[src/rtl/multdivid_operand_shifter.sv]
// ----------------------------------------------------------------------------
// multdivid_operand_shifter
//
// Operand register for the multiply/divide unit. It holds a WIDTH-bit operand
// that is loaded on WE. On start it shifts left or right by one bit per clock
// for ITER clocks, counted by an internal down-counter. The bit at the leading
// edge of the shift is presented on shift_out. busy and done report progress
// to the MultDivid sequencer.
//
// Optional feature macro: MULTDIVID_SIGNEXT_EN
//   defined     : right shifts are arithmetic (the MSB is replicated).
//   not defined : right shifts take shift_in as the fill bit, so both
//                 directions behave as a logical/serial shift.
//
// Reset is synchronous and active-high on port `reset`.
// ----------------------------------------------------------------------------
module multdivid_operand_shifter #(
    parameter int WIDTH = 34,   // operand width in bits, at least 2
    parameter int ITER  = 32,   // shift clocks per operation, 0 allowed
    parameter int CNT_W = 6     // counter width, 2**CNT_W must exceed ITER
) (
    input  logic             clk,
    input  logic             reset,
    input  logic [WIDTH-1:0] value,
    input  logic             WE,
    input  logic             start,
    input  logic             dir,
    input  logic             shift_in,
    output logic [WIDTH-1:0] value_out,
    output logic             shift_out,
    output logic             busy,
    output logic             done
);

    // Values derived once from the parameters.
    localparam logic [CNT_W-1:0] ITER_CNT  = CNT_W'(ITER);
    localparam logic [CNT_W-1:0] CNT_ONE   = CNT_W'(1);
    localparam bit               ZERO_ITER = (ITER == 0);

    typedef enum logic [1:0] {
        ST_IDLE  = 2'd0,
        ST_SHIFT = 2'd1,
        ST_DONE  = 2'd2
    } state_t;

    state_t           state_reg;
    logic [WIDTH-1:0] value_reg;
    logic [CNT_W-1:0] cnt_reg;
    logic             dir_reg;
    logic             busy_reg;
    logic             done_reg;

    // Candidate next register contents, one for each shift direction.
    logic [WIDTH-1:0] shl_next;
    logic [WIDTH-1:0] shr_next;
    logic             fill_bit;

    // This selects the bit that enters at the MSB on a right shift.
`ifdef MULTDIVID_SIGNEXT_EN
    assign fill_bit = value_reg[WIDTH-1];
`else
    assign fill_bit = shift_in;
`endif

    // Each bit takes its neighbour's value. The end bits take the serial input
    // or the fill bit instead.
    generate
        for (genvar gi = 0; gi < WIDTH; gi++) begin : g_shift_bit
            if (gi == 0) begin : g_lsb
                assign shl_next[gi] = shift_in;
            end else begin : g_lsb_n
                assign shl_next[gi] = value_reg[gi-1];
            end

            if (gi == WIDTH - 1) begin : g_msb
                assign shr_next[gi] = fill_bit;
            end else begin : g_msb_n
                assign shr_next[gi] = value_reg[gi+1];
            end
        end
    endgenerate

    // This FSM handles loading, sequencing the shifts, and the registered
    // busy and done flags.
    always_ff @(posedge clk) begin
        if (reset) begin
            state_reg <= ST_IDLE;
            value_reg <= '0;
            cnt_reg   <= '0;
            dir_reg   <= 1'b0;
            busy_reg  <= 1'b0;
            done_reg  <= 1'b0;
        end else begin
            case (state_reg)
                ST_IDLE, ST_DONE: begin
                    // A load in the same cycle as start is seen by the first shift.
                    if (WE) begin
                        value_reg <= value;
                    end
                    if (start) begin
                        dir_reg <= dir;
                        cnt_reg <= ITER_CNT;
                        if (ZERO_ITER) begin
                            state_reg <= ST_DONE;
                            busy_reg  <= 1'b0;
                            done_reg  <= 1'b1;
                        end else begin
                            state_reg <= ST_SHIFT;
                            busy_reg  <= 1'b1;
                            done_reg  <= 1'b0;
                        end
                    end
                end

                ST_SHIFT: begin
                    // WE, start and dir are ignored here. dir_reg holds its value
                    // for the whole operation.
                    value_reg <= dir_reg ? shr_next : shl_next;
                    cnt_reg   <= cnt_reg - CNT_ONE;
                    if (cnt_reg == CNT_ONE) begin
                        state_reg <= ST_DONE;
                        busy_reg  <= 1'b0;
                        done_reg  <= 1'b1;
                    end
                end

                default: begin
                    state_reg <= ST_IDLE;
                    busy_reg  <= 1'b0;
                    done_reg  <= 1'b0;
                end
            endcase
        end
    end

    assign value_out = value_reg;
    assign shift_out = dir_reg ? value_reg[0] : value_reg[WIDTH-1];
    assign busy      = busy_reg;
    assign done      = done_reg;

endmodule

[config.mk]
export PLATFORM = asap7
export DESIGN_NAME = multdivid_operand_shifter
export DESIGN_NICKNAME = d
export VERILOG_FILES = /design/src/rtl/multdivid_operand_shifter.sv
export SDC_FILE = /design/constraint.sdc
export NUM_CORES = 1
export LEC_CHECK = 0
export BUFFER_PORTS_ARGS = -buffer_cell BUFx4_ASAP7_75t_R
export CORE_MARGIN = 0.5
export CORE_UTILIZATION = 59
export CORNER = BC
export CTS_CLUSTER_SIZE = 10
export DETAILED_ROUTE_END_ITERATION = 8
export HOLD_SLACK_MARGIN = 10.0
export PLACE_DENSITY = 0.94
export SYNTH_ARGS = -nofsm -noshare
export SYNTH_HDL_FRONTEND = slang
export SYNTH_SLANG_ARGS = --single-unit
[constraint.sdc]
# times in ps, capacitances in fF
create_clock -name clk -period 325 [get_ports clk]
set_input_delay 48.75 -clock clk [delete_from_list [all_inputs] [get_ports clk]]
set_output_delay 48.75 -clock clk [all_outputs]
set_load 1 [all_outputs]
# Yosys cells after proc, flatten, opt, wreduce, memory -nomap -nowiden
# Cells that the tools add are included.
# classes
addsub	1
n_eq_ne	6
muxes	15
reduce_logical	7
# ops
operator	count
$mux 34	2
$pmux 34 s2	1
$pmux 6 s2	1
$reduce_and 2->1	4
$eq 6x1->1 const B	1
$mux 6	1
$ne 2x2->1 const B	3
$sub 6x1->6 const B	1
$mux 1	5
$mux 2	2
$pmux 1 s2	2
$pmux 2 s2	1
$eq 2x1->1 const B	1
$eq 2x2->1 const B	1
$logic_not 2->1	1
$reduce_bool 2->1	1
$reduce_or 2->1	1
# word_totals
regBits	45
inputBits	40
elab_cells	35

# Logic depth before layout (Yosys ltp)
# Gate-level depths: netlist of run 1.
# depth
ltp_word	4
mapped_depth	6
mapped_depth_nobuf	4

# Least setup slack after synthesis of run 1
# Ideal clock, no wire load.
# synth_path
path_type	reg-to-output
start	reg dir_reg
end	out shift_out
arrival_time_ps	108.6
required_time_ps	276.2
slack_ps	167.6
stages_incl_launch_ff	6
path_cell_list	DFFHQNx1 -> BUFx6f -> BUFx12f -> BUFx3 -> NAND2x1 -> OA21x2
# synth_between
elab_chain_len	1
# synth_lines
item	line	rtl
start, declared	49	logic dir_reg;
start signal, assigned	101	dir_reg <= dir;
$mux 1	137	assign shift_out = dir_reg ? value_reg[0] : value_reg[WIDTH-1];
end, declared	30	output logic shift_out,
# Every way passes these cells.

# Final worst setup path of run 1
# Ends and elaborated chain as after synthesis.

==> out/metrics.csv, run 1 <==
stage;metric;value;unit
outcome;status;completed;
cells_and_area;most frequent cells in the layout;BUFx4 (76), DFFHQNx1 (42), NAND2x1 (39);
worst_setup_path;CP max stage cell;DFFHQNx2;
hold_path;Hold Path Origin;reset;
hold_path;Hold Crit Depth;2;
clock_network;hold buffers post-CTS;0;
logic_synthesis;sequential area share after synthesis;31.8;%
cells_and_area;fill cell count;352;
logic_synthesis;Yosys cell types;28;
timing;setup_tns;0;ps
power;maximum VDD drop;3390;uV
timing;# setup viols final;0;
die;I/O pin count;77;
worst_setup_path;Buf/Inv on CP;1;
place;RePlAce Congestion;0.536;
global_route;pin count of the biggest net entering global routing;41;
cells_and_area;share of layout cells above drive strength 1;54.7;%
die;Starting Density;60.0;%
power;pwr dens;12700;nW/um^2
logic_synthesis;synth warn;1;
power;total power draw;0.595;mW
logic_synthesis;Avg Cell Area, Syn;0.124;sq um
clock_network;worst skew pair latency;40;ps
cells_and_area;Syn-to-layout area delta;19.3;%
cells_and_area;Multi-input gate area;22.0;sq um
clock_network;Post-CTS Setup Bufs;0;
logic_synthesis;FF+latch count, synth;43;
worst_setup_path;Top delay family on crit path;flip-flops;
worst_setup_path;critical path class;reg -> out;
routing;DRT Wirelength;762;um
cells_and_area;Largest register FFs;34;
cells_and_area;n_diodes;0;
worst_setup_path;RR Startpoint;state_reg[0]$_SDFFE_PP0P_;
hold_path;Hold Path End;cnt_reg[1]$_SDFFE_PP0P_;
timing;maximum clock frequency;4350;MHz
power;P_leak;27.9;nW
hold_path;Hold Path Class;in -> reg;
cells_and_area;Final nets;414;
global_route;overall routing resource usage;11.3;%
cells_and_area;sequential cell area;12.6;sq um
clock_network;# resized after CTS;0;
logic_synthesis;syn nets;357;
clock_network;clk sink count;43;
worst_setup_path;Max FO, Critical Path;27;
worst_setup_path;crit end category;primary output;
logic_synthesis;Synth Instances;317;
place;placed instance area;46.3;sq um
global_route;Overflow after GRT;0;
clock_network;CTS H-tree depth;2;
die;row count;30;
run;Max-Cap Viols;0;
routing;# DRC;0;
die;Die X;9.17;um
routing;drt wl/cell;1.75;um
logic_synthesis;Main synth FF type;DFFHQNx1;
worst_setup_path;Worst Path Arrival;181;ps
timing;Final period util;70.7;%
logic_synthesis;ys async rst share;0;%
worst_setup_path;Worst setup SP type;flop;
worst_setup_path;crit-path max cell delay;83;ps
routing;vias per std cell;7.14;
die;Die H;9.17;um
cells_and_area;final core occ;71.6;%
worst_setup_path;R2R Setup Slk;100;ps
timing;fin crit period;230;ps
clock_network;CTS tree;done;
cells_and_area;post-route cell area;47.0;sq um
timing;Fin Clk Skew;4.34;ps
worst_setup_path;worst-path cell chain;NAND2x1 -> OA21x2 -> BUFx4;
place;hpwl dp;544;um
routing;vias;3108;
worst_setup_path;critical path required time;276;ps
place;Port Buf Inserts;76;
clock_network;clk buf depth;2;
cells_and_area;most common cell after layout, fill and taps aside;BUFx4;
timing;max-slew violations;0;
global_route;first-pass GRT wire length;1280;um
routing;initial drt markers;72;
clock_network;TritonCTS buffer count;5;
worst_setup_path;reg2reg end;value_out[32]$_SDFFE_PP0P_;
routing;Post-DRT Antenna Nets;0;
timing;RSZ-0062 raised after global routing;false;
timing;Fin. Hold Viols;0;
routing;drt first pass iters;3;
logic_synthesis;Mapped Area;39.4;sq um
clock_network;Root Driver;BUFx2;
die;die area;84.1;sq um
timing;Slew HR;49.3;%
die;total core area;65.6;sq um
global_route;number of global-route vias before repair;3005;
worst_setup_path;worst r2r path cells;4;
clock_network;Clk pin slew, worst setup/hold paths;30;ps
timing;Least-Margin Pin Slew;162;ps
## cell usage after synthesis (2+ instances only)
cell / count / area (sq um)
DFFHQNx1: 43 / 12.5
NAND2x1: 39 / 3.41
OA21x2: 38 / 3.88
INVx1: 37 / 1.62
OA211x2: 37 / 4.32
AO21x1: 34 / 2.97
OA22x2: 32 / 4.67
BUFx2: 15 / 1.09
BUFx3: 7 / 0.612
BUFx6f: 6 / 0.875
AND3x1: 5 / 0.437
NAND2x2: 3 / 0.437
AND2x2: 2 / 0.175
AND4x1: 2 / 0.204
AOI21x1: 2 / 0.233
NOR2x1: 2 / 0.175
OR3x1: 2 / 0.175
## power breakdown
part           switching [mW]  leakage (nW)  total, mW  internal, mW
clock network          0.0649         0.435      0.104        0.0396
logic                  0.0957          20.5      0.239         0.143
registers              0.0206          6.97      0.251         0.231
total                   0.181          27.9      0.595         0.413
## per-stage QoR
| stage | hold slack (ps) | std cells | setup slack, ps |
|---|---|---|---|
| 2_1_floorplan | 49.8 | 317 | 168 |
| 3_3_place_gp | 51.1 | 427 | 102 |
| 3_5_place_dp | 52.0 | 427 | 100 |
| 4_1_cts | 18.4 | 435 | 97.4 |
| 5_1_grt | 17.2 | 435 | 91.4 |
| 6_report | 18.8 | 435 | 95.3 |
## area by class of cell
cell class | instances | share of cell area [%]
tap | 60 | 3.73
clock buffer | 8 | 1.43
multi-input combinational | 205 | 46.9
timing repair buffer | 80 | 17.3
sequential | 43 | 26.7
inverter | 39 | 3.94
## kinds of logic after synthesis
group                  synth area share [%]
AO/OA/AOI/OAI                          41.9
buffers and inverters                  12.2
flip-flops                             31.8
AND/OR/NAND/NOR                        14.0
## how the worst max path moves through the flow
stage / cells past startpoint / end / from
global placement: 4 / value_out[20]$_SDFFE_PP0P_ / state_reg[0]$_SDFFE_PP0P_
finish: 3 / shift_out / dir_reg$_SDFFE_PP0P_
detailed placement: 4 / value_out[20]$_SDFFE_PP0P_ / state_reg[0]$_SDFFE_PP0P_
floorplan: 5 / shift_out / dir_reg$_SDFFE_PP0P_
CTS: 3 / shift_out / dir_reg$_SDFFE_PP0P_
global route: 3 / shift_out / dir_reg$_SDFFE_PP0P_
## worst register-to-register path, delay by kind of cell, from the launching register on
family / cells / stage delay, ps
flops: 1 / 42
simple gates: 2 / 111
buf+inv: 1 / 29
compound gates: 1 / 43
## layer usage
metal	track usage, %	up-vias	wire, um
M7	0	-	0
M6	0	0	0
M5	2.85	0	22
M4	2.98	50	72
M3	23.6	206	392
M2	25.0	1622	275
M1	-	1230	-
Note: power is estimated with default switching activity, not from simulation.
==> inputs of run 2 (changes only) <==
--- a/config.mk
+++ b/config.mk
@@ -7,12 +7,12 @@
 export LEC_CHECK = 0
 export BUFFER_PORTS_ARGS = -buffer_cell BUFx4_ASAP7_75t_R
 export CORE_MARGIN = 0.5
-export CORE_UTILIZATION = 59
+export CORE_UTILIZATION = 54
 export CORNER = BC
 export CTS_CLUSTER_SIZE = 10
 export DETAILED_ROUTE_END_ITERATION = 8
 export HOLD_SLACK_MARGIN = 10.0
-export PLACE_DENSITY = 0.94
+export PLACE_DENSITY = 0.87
 export SYNTH_ARGS = -nofsm -noshare
 export SYNTH_HDL_FRONTEND = slang
 export SYNTH_SLANG_ARGS = --single-unit
==> constraint.sdc (replaced) <==
# times in ps, capacitances in fF
create_clock -name clk -period 230 [get_ports clk]
set_input_delay 34.5 -clock clk [delete_from_list [all_inputs] [get_ports clk]]
set_output_delay 34.5 -clock clk [all_outputs]
set_load 1 [all_outputs]
==> run 2 against run 1 <==
Against the previous run: flip-flop and latch count did not move; first-iteration DRC count rose by 31%; clock-buffer cell count fell by 2; sequential share of layout area fell by 0.16 points; clock power rose by 33%; via count rose by 1.2%; critical path depth fell by 1.
==> out/metrics.csv, run 2 (same netlist as run 1, synthesis figures left out) <==
stage;metric;value;unit;change
outcome;status;completed;;
cells_and_area;Syn-to-layout area delta;20.0;%;
power;Flop pwr share;42.2;%;about the same
routing;# DRC;0;;unchanged
clock_network;worst skew pair latency;40;ps;about the same
worst_setup_path;Critical Path Start;done$_SDFFE_PP0P_;;
clock_network;CTS H-tree depth;2;;unchanged
clock_network;clk sink count;43;;unchanged
clock_network;clk buf depth;2;;unchanged
worst_setup_path;Max FO, Critical Path;34;;+26%
global_route;number of global-route vias before repair;2950;;-1.8%
cells_and_area;most frequent cells in the layout;BUFx4 (76), DFFHQNx1 (42), NAND2x1 (39);;
power;pwr dens;17600;nW/um^2;+39%
power;P_leak;28.1;nW;+0.68%
clock_network;TritonCTS buffer count;5;;unchanged
routing;vias;3144;;+1.2%
worst_setup_path;reg2reg end;value_out[7]$_SDFFE_PP0P_;;
worst_setup_path;crit end category;primary output;;
power;Switching Power;0.262;mW;+45%
cells_and_area;Largest register FFs;34;;unchanged
timing;Final period util;91.0;%;
place;DP Worst Slack;28.7;ps;-71.3 ps
timing;max-slew violations;0;;unchanged
worst_setup_path;R2R Setup Slk;30;ps;-70 ps
die;Die X;9.54;um;+4.0%
worst_setup_path;Worst Path Arrival;175;ps;-6 ps
timing;RSZ-0062 raised after global routing;false;;
routing;Post-DRT Antenna Nets;0;;unchanged
routing;drt first pass iters;3;;unchanged
power;Switching Share;31.5;%;+1.0 points
cells_and_area;n_diodes;0;;unchanged
clock_network;Clk pin slew, worst setup/hold paths;29;ps;about the same
timing;Slew HR;67.7;%;+18 points
cells_and_area;most common cell after layout, fill and taps aside;BUFx4;;
timing;setup ws final;20.8;ps;-74.6 ps
timing;Fin. Hold Viols;0;;unchanged
place;placed cells;431;;+0.94%
die;Starting Density;55.5;%;-4.5 points
cells_and_area;final core occ;66.6;%;-5.0 points
routing;DRT Wirelength;777;um;+2.0%
global_route;Overflow after GRT;0;;unchanged
worst_setup_path;Worst setup endpoint;done;;
power;maximum VDD drop;4270;uV;+26%
clock_network;CTS tree;done;;
clock_network;Root Driver;BUFx2;;
worst_setup_path;critical path required time;196;ps;-81 ps
worst_setup_path;worst r2r path cells;3;;-1
global_route;overall routing resource usage;10.9;%;-0.42 points
timing;Least-Margin Pin Slew;103;ps;-58.9 ps
routing;initial drt markers;94;;+31%
cells_and_area;Finished Layout Cells;440;;+1.1%
global_route;pin count of the biggest net entering global routing;44;;+7.3%
die;Die H;9.54;um;+4.0%
timing;Fin Clk Skew;3.83;ps;-0.511 ps
global_route;first-pass GRT wire length;1280;um;+0.16%
power;combinational share of power;41.3;%;+1.1 points
die;total core area;71.0;sq um;+8.2%
power;clock power share;16.5;%;-1.1 points
worst_setup_path;RR Startpoint;state_reg[0]$_SDFFE_PP0P_;;
routing;vias per std cell;7.15;;about the same
die;row count;31;;+3.3%
die;die area;91.0;sq um;+8.2%
clock_network;# resized after CTS;0;;unchanged
place;Port Buf Inserts;76;;unchanged
place;hpwl dp;557;um;+2.4%
timing;setup_tns;0;ps;unchanged
die;I/O pin count;77;;unchanged
timing;# setup viols final;0;;unchanged
timing;fin crit period;209;ps;
power;total power draw;0.832;mW;+40%
place;RePlAce Congestion;0.503;;-6.1%
power;Pint;0.570;mW;+38%
hold_path;Hold Path Class;in -> reg;;
cells_and_area;Final nets;417;;+0.72%
routing;drt wl/cell;1.77;um;+0.81%
timing;maximum clock frequency;4780;MHz;
cells_and_area;share of layout cells above drive strength 1;55.0;%;+0.36 points
worst_setup_path;Worst setup SP type;flop;;
worst_setup_path;critical path class;reg -> out;;
run;Max-Cap Viols;0;;unchanged
-- run 2: worst min path at each step --
stage / startpoint / end / slack [ps] / depth (start not counted)
detailed placement: reset / cnt_reg[1]$_SDFFE_PP0P_ / 50 / 2
finish: reset / cnt_reg[4]$_SDFFE_PP0P_ / 16 / 3
global placement: reset / cnt_reg[1]$_SDFFE_PP0P_ / 50 / 2
global route: reset / cnt_reg[1]$_SDFFE_PP0P_ / 14 / 3
CTS: reset / cnt_reg[1]$_SDFFE_PP0P_ / 16 / 3
floorplan: reset / cnt_reg[1]$_SDFFE_PP0P_ / 46 / 2
-- run 2: power groups by stage --
| stage | Clock [mW] | Sequential, mW | Combinational [mW] |
|---|---|---|---|
| floorplan | 0 | 0.358 | 0.268 |
| global placement | 0 | 0.361 | 0.339 |
| detailed placement | 0 | 0.361 | 0.342 |
| CTS | 0.138 | 0.351 | 0.344 |
| global route | 0.146 | 0.353 | 0.358 |
| finish | 0.138 | 0.351 | 0.344 |
-- run 2: area by class of cell --
type	count	area, sq um
Timing Repair Buffer	83	8.41
Fill cell	406	23.7
Sequential cell	43	12.6
Tap cell	62	1.81
Clock buffer	6	0.437
Clock inverter	2	0.146
Multi-Input combinational cell	205	22.0
Inverter	39	1.85
-- run 2: repair_timing --
item / CTS / global route
endpoints found under the hold margin: 3 / 0
hold buffers: 1 / 0
setup buffers: 0 / 0
-- run 2: per-stage QoR --
step           hold slack, ps  area [sq um]
4_1_cts                  15.8          47.2
3_5_place_dp             49.9          46.6
3_3_place_gp             50.2          46.6
6_report                 15.6          47.2
5_1_grt                  14.3          47.2
2_1_floorplan            46.5          39.4
-- run 2: per-layer routing --
metal  routed length, um  track usage [%]  vias to the layer above  part of all wire [%]
M7                     0                0                        -                     0
M6                     0                0                        0                     0
M5                    26             3.16                        0                   3.3
M4                    86             2.85                       43                    11
M3                   379             21.2                      223                    49
M2                   286             25.6                     1642                    37
M1                     -                -                     1236                     -
-- run 2: worst max-delay path, cell delays in order, from the launching register on --
cell,delay (ps)
DFFHQNx1,68
INVx4,32
BUFx4,31
